File: src/rtl/cdb_arbiter.sv
// cdb_arbiter: round-robin arbiter onto a registered common data bus.
// Define CDB_ARBITER_STATS_EN to add the bcast_cnt / conflict_cnt statistics outputs.
module cdb_arbiter #(
   parameter int N_PORTS = 4
) (
   input  logic                    clk,
   input  logic                    rst,
   input  logic                    flush,
   input  logic [N_PORTS-1:0]      req,
   input  logic [8*N_PORTS-1:0]    req_tag,
   input  logic [32*N_PORTS-1:0]   req_data,
   output logic [N_PORTS-1:0]      taken,
   output logic [40:0]             cdb
`ifdef CDB_ARBITER_STATS_EN
   ,
   output logic [31:0]             bcast_cnt,
   output logic [31:0]             conflict_cnt
`endif
);
   localparam int PW = $clog2(N_PORTS);
   logic [PW-1:0]      ptr_q, ptr_d, win;
   logic [N_PORTS-1:0] elig;
   logic               found, grant;
   logic [40:0]        cdb_q, cdb_d;
   // Tag 0 means "no producer": such a request is never eligible.
   always_comb begin
      elig = '0;
      for (int i = 0; i < N_PORTS; i++) elig[i] = req[i] && (req_tag[8*i +: 8] != 8'h00);
   end
   always_comb begin
      found = 1'b0;
      win   = '0;
      for (int k = 0; k < N_PORTS; k++) begin
         if (!found && elig[(int'(ptr_q) + k) % N_PORTS]) begin
            found = 1'b1;
            win   = PW'((int'(ptr_q) + k) % N_PORTS);
         end
      end
   end
   assign grant = found && !flush && !rst;
   assign taken = grant ? N_PORTS'(1) << win : '0;
   always_comb begin
      ptr_d = flush ? '0 : !grant ? ptr_q : (int'(win) == N_PORTS - 1) ? '0 : win + 1'b1;
      cdb_d = grant ? {1'b1, req_tag[8*int'(win) +: 8], req_data[32*int'(win) +: 32]} : '0;
   end
   always_ff @(posedge clk or posedge rst) begin
      if (rst) begin
         ptr_q <= '0;
         cdb_q <= '0;
      end else begin
         ptr_q <= ptr_d;
         cdb_q <= cdb_d;
      end
   end
   assign cdb = cdb_q;
`ifdef CDB_ARBITER_STATS_EN
   logic [31:0] bcast_cnt_q, bcast_cnt_d, conflict_cnt_q, conflict_cnt_d;
   // A conflict cycle leaves some eligible port without a grant; flush cycles count too.
   always_comb begin
      bcast_cnt_d    = bcast_cnt_q + 32'(grant);
      conflict_cnt_d = conflict_cnt_q + 32'(|(elig & ~taken));
   end
   always_ff @(posedge clk or posedge rst) begin
      if (rst) begin
         bcast_cnt_q    <= '0;
         conflict_cnt_q <= '0;
      end else begin
         bcast_cnt_q    <= bcast_cnt_d;
         conflict_cnt_q <= conflict_cnt_d;
      end
   end
   assign bcast_cnt    = bcast_cnt_q;
   assign conflict_cnt = conflict_cnt_q;
`endif
endmodule

File: config.mk
export PLATFORM = asap7
export DESIGN_NAME = cdb_arbiter
export DESIGN_NICKNAME = d
export VERILOG_FILES = /design/src/rtl/cdb_arbiter.sv
export SDC_FILE = /design/constraint.sdc
export NUM_CORES = 1
export LEC_CHECK = 0
export BUFFER_PORTS_ARGS = -buffer_cell BUFx3_ASAP7_75t_R
export CAP_MARGIN = 10
export CORE_MARGIN = 1.5
export CORE_UTILIZATION = 48
export CORNER = WC
export DETAILED_ROUTE_END_ITERATION = 10
export PLACE_DENSITY = 0.83
export SYNTH_ARGS = -nofsm -noshare
export SYNTH_HDL_FRONTEND = slang
export SYNTH_SLANG_ARGS = --single-unit
export TNS_END_PERCENT = 100
File: constraint.sdc
# times in ps, capacitances in fF
create_clock -name clk -period 620 [get_ports clk]
set_input_delay 62 -clock clk [delete_from_list [all_inputs] [get_ports clk]]
set_output_delay 62 -clock clk [all_outputs]
set_load 0.5 [all_outputs]
==> flow_summary.yaml, run 1 <==
power_and_ir_drop:
  cellLeakagePower_nw: 871
  sequentialPowerShare: 0.285
  p_int_uw: 121
  pwr-share-clk: 0.241
  p_sw_frac: 0.319
  ir_worst_vdd_v: 0.00110
  pwr-share-comb: 0.475
  p_sw_uw: 57.3
  powerDensity_nw_per_um2: 2420
timing:
  min_period_ps: 593
  hold_viol_final: 0
  rsz0062_at_grt: "false"
  post-route-period-util: 0.956
  tns_ps: 0
  fmax_mhz: 1690
  fin_worst_skew_ps: 10.3
  worstMarginPinSlew_ps: 193
  maxSlewViolCount: 0
  relSlewSlack: 0.397
  setup_viol: 0
final_layout:
  final_area_um2: 74.2
  final_nets: 767
  post-route-util: 0.720
  drive_gt1_frac: 0.662
  nFillCells: 501
  areaGrowthSynthToFinish_pct: 43.6
  diodes: 0
die:
  ioPinCount: 212
  die_h_um: 13.4
  die_w_um: 13.4
  die-area_um2: 179
  initial_utilization: 0.502
  row_count: 37
  core_area_um2: 103
grt:
  m4_usage: 0.0417
  grt_max_degree: 46
  grt_overflow: 0
  grt_use_m2: 0.187
  gr-usage-all-layers: 0.106
  top_usage_layer: "M3"
  m3_usage: 0.209
  grt_pass1_vias: 4710
  grt_pass1_wl_um: 2410
run:
  drv_cap: 0
route:
  wirelength_m2_um: 449
  dr_wl_m4_um: 218
  dr_total_vias: 4981
  postRouteAntennaNets: 0
  wl_m3_um: 753
  viasPerCell: 7.38
  firstDrtPassIters: 4
  drt_iter0_markers: 231
  drc: 0
  wl_per_cell_um: 2.43
  wl_um: 1640
logic_synthesis:
  ys_seq_elements: 43
  yosysSeqAreaShare: 0.315
  yosysUniqueCellTypes: 29
  synth_area_um2: 51.7
  ys_warn_count: 1
  synthCells: 336
  postSynthAreaPerCell_um2: 0.154
clock_network:
  cts_htree_levels: 2
  path_clk_slew_ps: 63
  cts_buffers: 5
  cts.sinks: 43
  cts_root_buffer: "BUFx2"
  clk_path_buf_depth: 2
  cts_tree: "built"
  clock_latency_ps: 84
critical_path:
  end_kind: "output pin"
  crit_arrival_ps: 531
  path_common_cell: "BUFx2"
  cp_top_family: "buffers and inverters"
  crit_start: "ptr_q[1]"
  worst-path-buf-inv: 4
  slowest_delay_ps: 106
  path_class: "flop to output pin"
  crit_chain: "BUFx2 -> BUFx2 -> NOR2x1 -> OA211x2 -> OA31x2 -> NOR2x1 -> BUFx2 -> AND3x1 -> BUFx3"
  startpoint_type: "flop"
  rr_startpoint: "ptr_q[1]"
  critPathRequiredTime_ps: 558
  cp_max_fo: 20
  cp_slowest_cell: "DFFASRHQNx1"
placement:
  place_area_um2: 70.9
  port_buffers: 211
  hpwl_um: 1320
  routabilityCongestion: 0.566
outcome:
  status: "complete, no violations"
worst_hold_path:
  min_from: "req_data[1]"
  worstHoldPathType: "input pin to flop"
## cells by family (layout without fill, tap and decap cells)
kind of cell,after synthesis,in the layout,share of synthesized area
other,1,43,0.000846
flip-flops,43,43,0.315
AND/OR/NAND/NOR,66,66,0.131
buffers and inverters,86,309,0.124
AO/OA/AOI/OAI,139,139,0.426
XOR/XNOR,1,1,0.00310
## per-stage QoR
step | cells | total power, mW | worst slack, ps | hold slack [ps]
after floorplan | 378 | 0.107 | 135 | 73.0
after global placement | 636 | 0.133 | 69.4 | 100
after detailed placement | 636 | 0.134 | 64.1 | 100
after CTS | 652 | 0.177 | 7.59 | 0.109
after global routing | 675 | 0.186 | 1.41 | 0.0637
final | 675 | 0.180 | 27.3 | 7.30
## power by group through the flow
stage	Combinational [mW]	Sequential, mW	Clock (mW)
floorplan	0.0544	0.0527	0
global placement	0.0801	0.0528	0
detailed placement	0.0811	0.0530	0
CTS	0.0825	0.0512	0.0438
global route	0.0891	0.0515	0.0456
finish	0.0853	0.0512	0.0432
## routing by layer
metal,vias up,share of wire
M2,2539,0.27
M3,449,0.46
M6,0,0
M4,170,0.13
M5,2,0.13
M7,-,0
M1,1821,-
## layout make-up
class | instances | area, µm² | area share
flip-flops and latches | 43 | 16.3 | 0.220
well taps | 74 | 2.16 | 0.0291
tie cells | 43 | 1.88 | 0.0253
multi-input cells | 206 | 29.0 | 0.391
clock buffers | 8 | 0.977 | 0.0132
repair buffers | 256 | 21.9 | 0.295
inverters | 45 | 2.01 | 0.0271
## what timing repair did
item / CTS / global route
endpoints found under the hold margin: 5 / 15
setup buffers: 4 / 4
endpoints found under the setup margin: 1 / 2
resized for setup: 1 / 1
hold buffers: 4 / 19
## worst reg2reg max path, stage delays in order, from the launching register on
cell	delay, ps
DFFASRHQNx1	112
AND2x2	42
OA211x2	55
AO221x2	67
BUFx2	39
BUFx2	61
OA31x2	53
OA211x2	49
AO221x2	56
## placed cells by master, fill, tap and decap left out
master	count
AND2x2	2
AND2x4	1
AND2x6	1
AND3x1	5
AND4x1	40
AO21x1	1
AO221x1	8
AO221x2	33
AOI21x1	1
AOI221x1	1
BUFx10	3
BUFx2	44
BUFx3	216
BUFx6f	1
DFFASRHQNx1	43
INVx1	43
INVx2	1
INVx3	1
NAND2x2	1
NAND3x1	1
NOR2x1	3
OA211x2	45
OA21x2	5
OA31x2	41
OAI21x1	4
OR3x1	3
OR4x1	7
OR4x2	2
TIEHIx1	43
XNOR2x2	1
## state kept, by name, indices dropped and copies added, names as in the netlist
signal	count
cdb	41
ptr_q	2
## path summary, 6_finish.rpt
check	end	slack [ps]	depth (start not counted)
max in group asynchronous	cdb[12]	450	3
max reg2reg	cdb[3]	84	8
min reg2reg	ptr_q[0]	138	3
min in group asynchronous	ptr_q[1]	9	2
min	cdb[1]	7	2
max	taken[3]	27	9
## cell usage after synthesis
cell,n,area share
INVx1,44,0.037
BUFx2,27,0.038
INVx3,1,0.0014
OR4x2,2,0.0045
AND2x4,2,0.0056
NOR2x1,3,0.0051
BUFx6f,5,0.014
OA31x2,41,0.17
OAI21x1,4,0.0090
TIEHIx1,1,0.00085
NAND3x1,1,0.0031
AOI221x1,1,0.0039
AND2x2,2,0.0034
BUFx12f,5,0.025
AND3x1,5,0.0085
OR3x1,3,0.0051
OA211x2,45,0.10
XNOR2x2,1,0.0031
AND4x1,40,0.079
OA21x2,5,0.0099
BUFx3,3,0.0051
AO221x2,32,0.099
AO21x1,1,0.0017
AOI21x1,1,0.0023
AO221x1,9,0.025
DFFASRHQNx1,43,0.32
OR4x1,7,0.014
NAND2x2,1,0.0028
BUFx4f,1,0.0023
Note: power is estimated with default switching activity, not from simulation.
==> run 2: changes to the inputs <==
Settings changed: PLACE_DENSITY 0.83 to 0.88.
==> run 2 against run 1 <==
Compared with the run above:
- first-iteration DRC count decreased by 23%
- core utilization decreased by 2.1 points
- critical path depth decreased by 3
- global-route usage increased by 0.076 points
- clock skew decreased by 1.5 ps
- critical endpoint is now taken[0]
- cell count decreased by 3.6%
- critical path type unchanged
- largest cell class unchanged
==> flow_summary.yaml, run 2 (synthesis gave the netlist of run 1 again) <==
timing:
  fmax_mhz: 1660
  relSlewSlack: 0.494
  rsz0062_at_grt: "true"
  setup_viol: 0
  hold_viol_final: 0
  maxSlewViolCount: 0
  min_period_ps: 601
  fin_ws_ps: 18.7
  fin_worst_skew_ps: 8.85
  worstMarginPinSlew_ps: 162
  post-route-period-util: 0.970
  hold_ws_ps: 9.18
route:
  viasPerCell: 7.41
  postRouteAntennaNets: 0
  drt_iter0_markers: 178
  wl_per_cell_um: 2.51
  wl_um: 1630
  drc: 0
  dr_total_vias: 4825
  firstDrtPassIters: 5
critical_path:
  end_kind: "output pin"
  rr_startpoint: "ptr_q[1]"
  path_class: "flop to output pin"
  cp_max_fo: 41
  crit_arrival_ps: 539
  crit_start: "ptr_q[1]"
  critPathRequiredTime_ps: 558
  startpoint_type: "flop"
  ff2ff_setup_slack_ps: 83
final_layout:
  nFillCells: 550
  final_nets: 745
  layout_common_cells: "215 x BUFx3, 45 x OA211x2, 43 x INVx1, 43 x DFFASRHQNx1, 43 x TIEHIx1"
  final_common_cell: "BUFx3"
  areaGrowthSynthToFinish_pct: 39.5
  largest_register_ffs: 41
  post-route-util: 0.700
  diodes: 0
  final_cells: 651
  drive_gt1_frac: 0.648
power_and_ir_drop:
  powerDensity_nw_per_um2: 2220
  cellLeakagePower_nw: 837
  ir_worst_vdd_v: 0.000981
  fin_total_pwr_uw: 160
grt:
  grt_pass1_vias: 4728
  gr-usage-all-layers: 0.107
  grt_max_degree: 46
  grt_pass1_wl_um: 2440
  grt_overflow: 0
clock_network:
  cts_tree: "built"
  cts_htree_levels: 2
  clock_latency_ps: 80
  clk_path_buf_depth: 2
  cts.sinks: 43
  path_clk_slew_ps: 57
  cts_buffers: 5
  cts_root_buffer: "BUFx2"
worst_hold_path:
  worstHoldPathType: "input pin to flop"
  min_from: "req_tag[2]"
die:
  die-area_um2: 179
  initial_utilization: 0.502
  die_w_um: 13.4
  die_h_um: 13.4
  row_count: 37
  core_area_um2: 103
  ioPinCount: 212
placement:
  place_inst: 636
  routabilityCongestion: 0.567
  hpwl_um: 1350
  dp_slack_ps: 90.5
  port_buffers: 211
outcome:
  status: "complete, no violations"
run:
  drv_cap: 0
[run 2: cell count changes in the layout (fill, tap and decap cells not counted)]
| cell | change |
|---|---|
| AND2x4 | -1 |
| AND2x6 | +1 |
| BUFx10 | -3 |
| BUFx2 | -20 |
| BUFx3 | -1 |
[run 2: layout make-up]
cell class	count	area, µm²	share of cell area
multi-input cells	206	29.0	0.403
repair buffers	234	20.3	0.281
flip-flops and latches	43	16.3	0.226
well taps	74	2.16	0.0299
inverters	45	2.01	0.0279
tie cells	43	1.88	0.0261
clock buffers	6	0.437	0.00607
[run 2: routing by layer]
layer	GRT usage	part of all wire	routed length (µm)
M2	0.190	0.26	432
M3	0.218	0.47	768
M4	0.0419	0.14	231
M5	0.0751	0.12	201
M6	0	0	0
M7	0	0	0
[run 2: repair_timing]
item	CTS	global route
resized for setup	0	3
hold buffers	1	6
endpoints found under the setup margin	0	2
hold endpoints to repair	10	6
setup buffers	0	2
[run 2: worst max-delay path: stages (launching register included)]
cell	delay (ps)
DFFASRHQNx1	132
AND2x2	48
OA211x2	57
AO221x2	62
OR3x1	55
AND2x6	61
BUFx6f	39
[run 2: power breakdown]
group | switching [mW] | internal (mW) | leakage [nW]
registers | 0.00199 | 0.0494 | 84.4
clock network | 0.0188 | 0.00772 | 5.66
logic | 0.0339 | 0.0476 | 747
[run 2: worst paths after layout]
check                           cells past startpoint  endpoint
worst max-delay path                                6  taken[0]
worst min-delay path                                2   cdb[34]
worst max register to register                      7   cdb[30]
worst min register to register                      3  ptr_q[0]
max in group asynchronous                           4    cdb[0]
min in group asynchronous                           3  ptr_q[0]
[run 2: per-stage QoR]
step / TNS [ps] / instance area (µm²)
2_1_floorplan: 0 / 53.5
3_3_place_gp: 0 / 70.9
3_5_place_dp: 0 / 70.9
4_1_cts: 0 / 71.4
5_1_grt: -2.67 / 72.1
6_report: 0 / 72.1
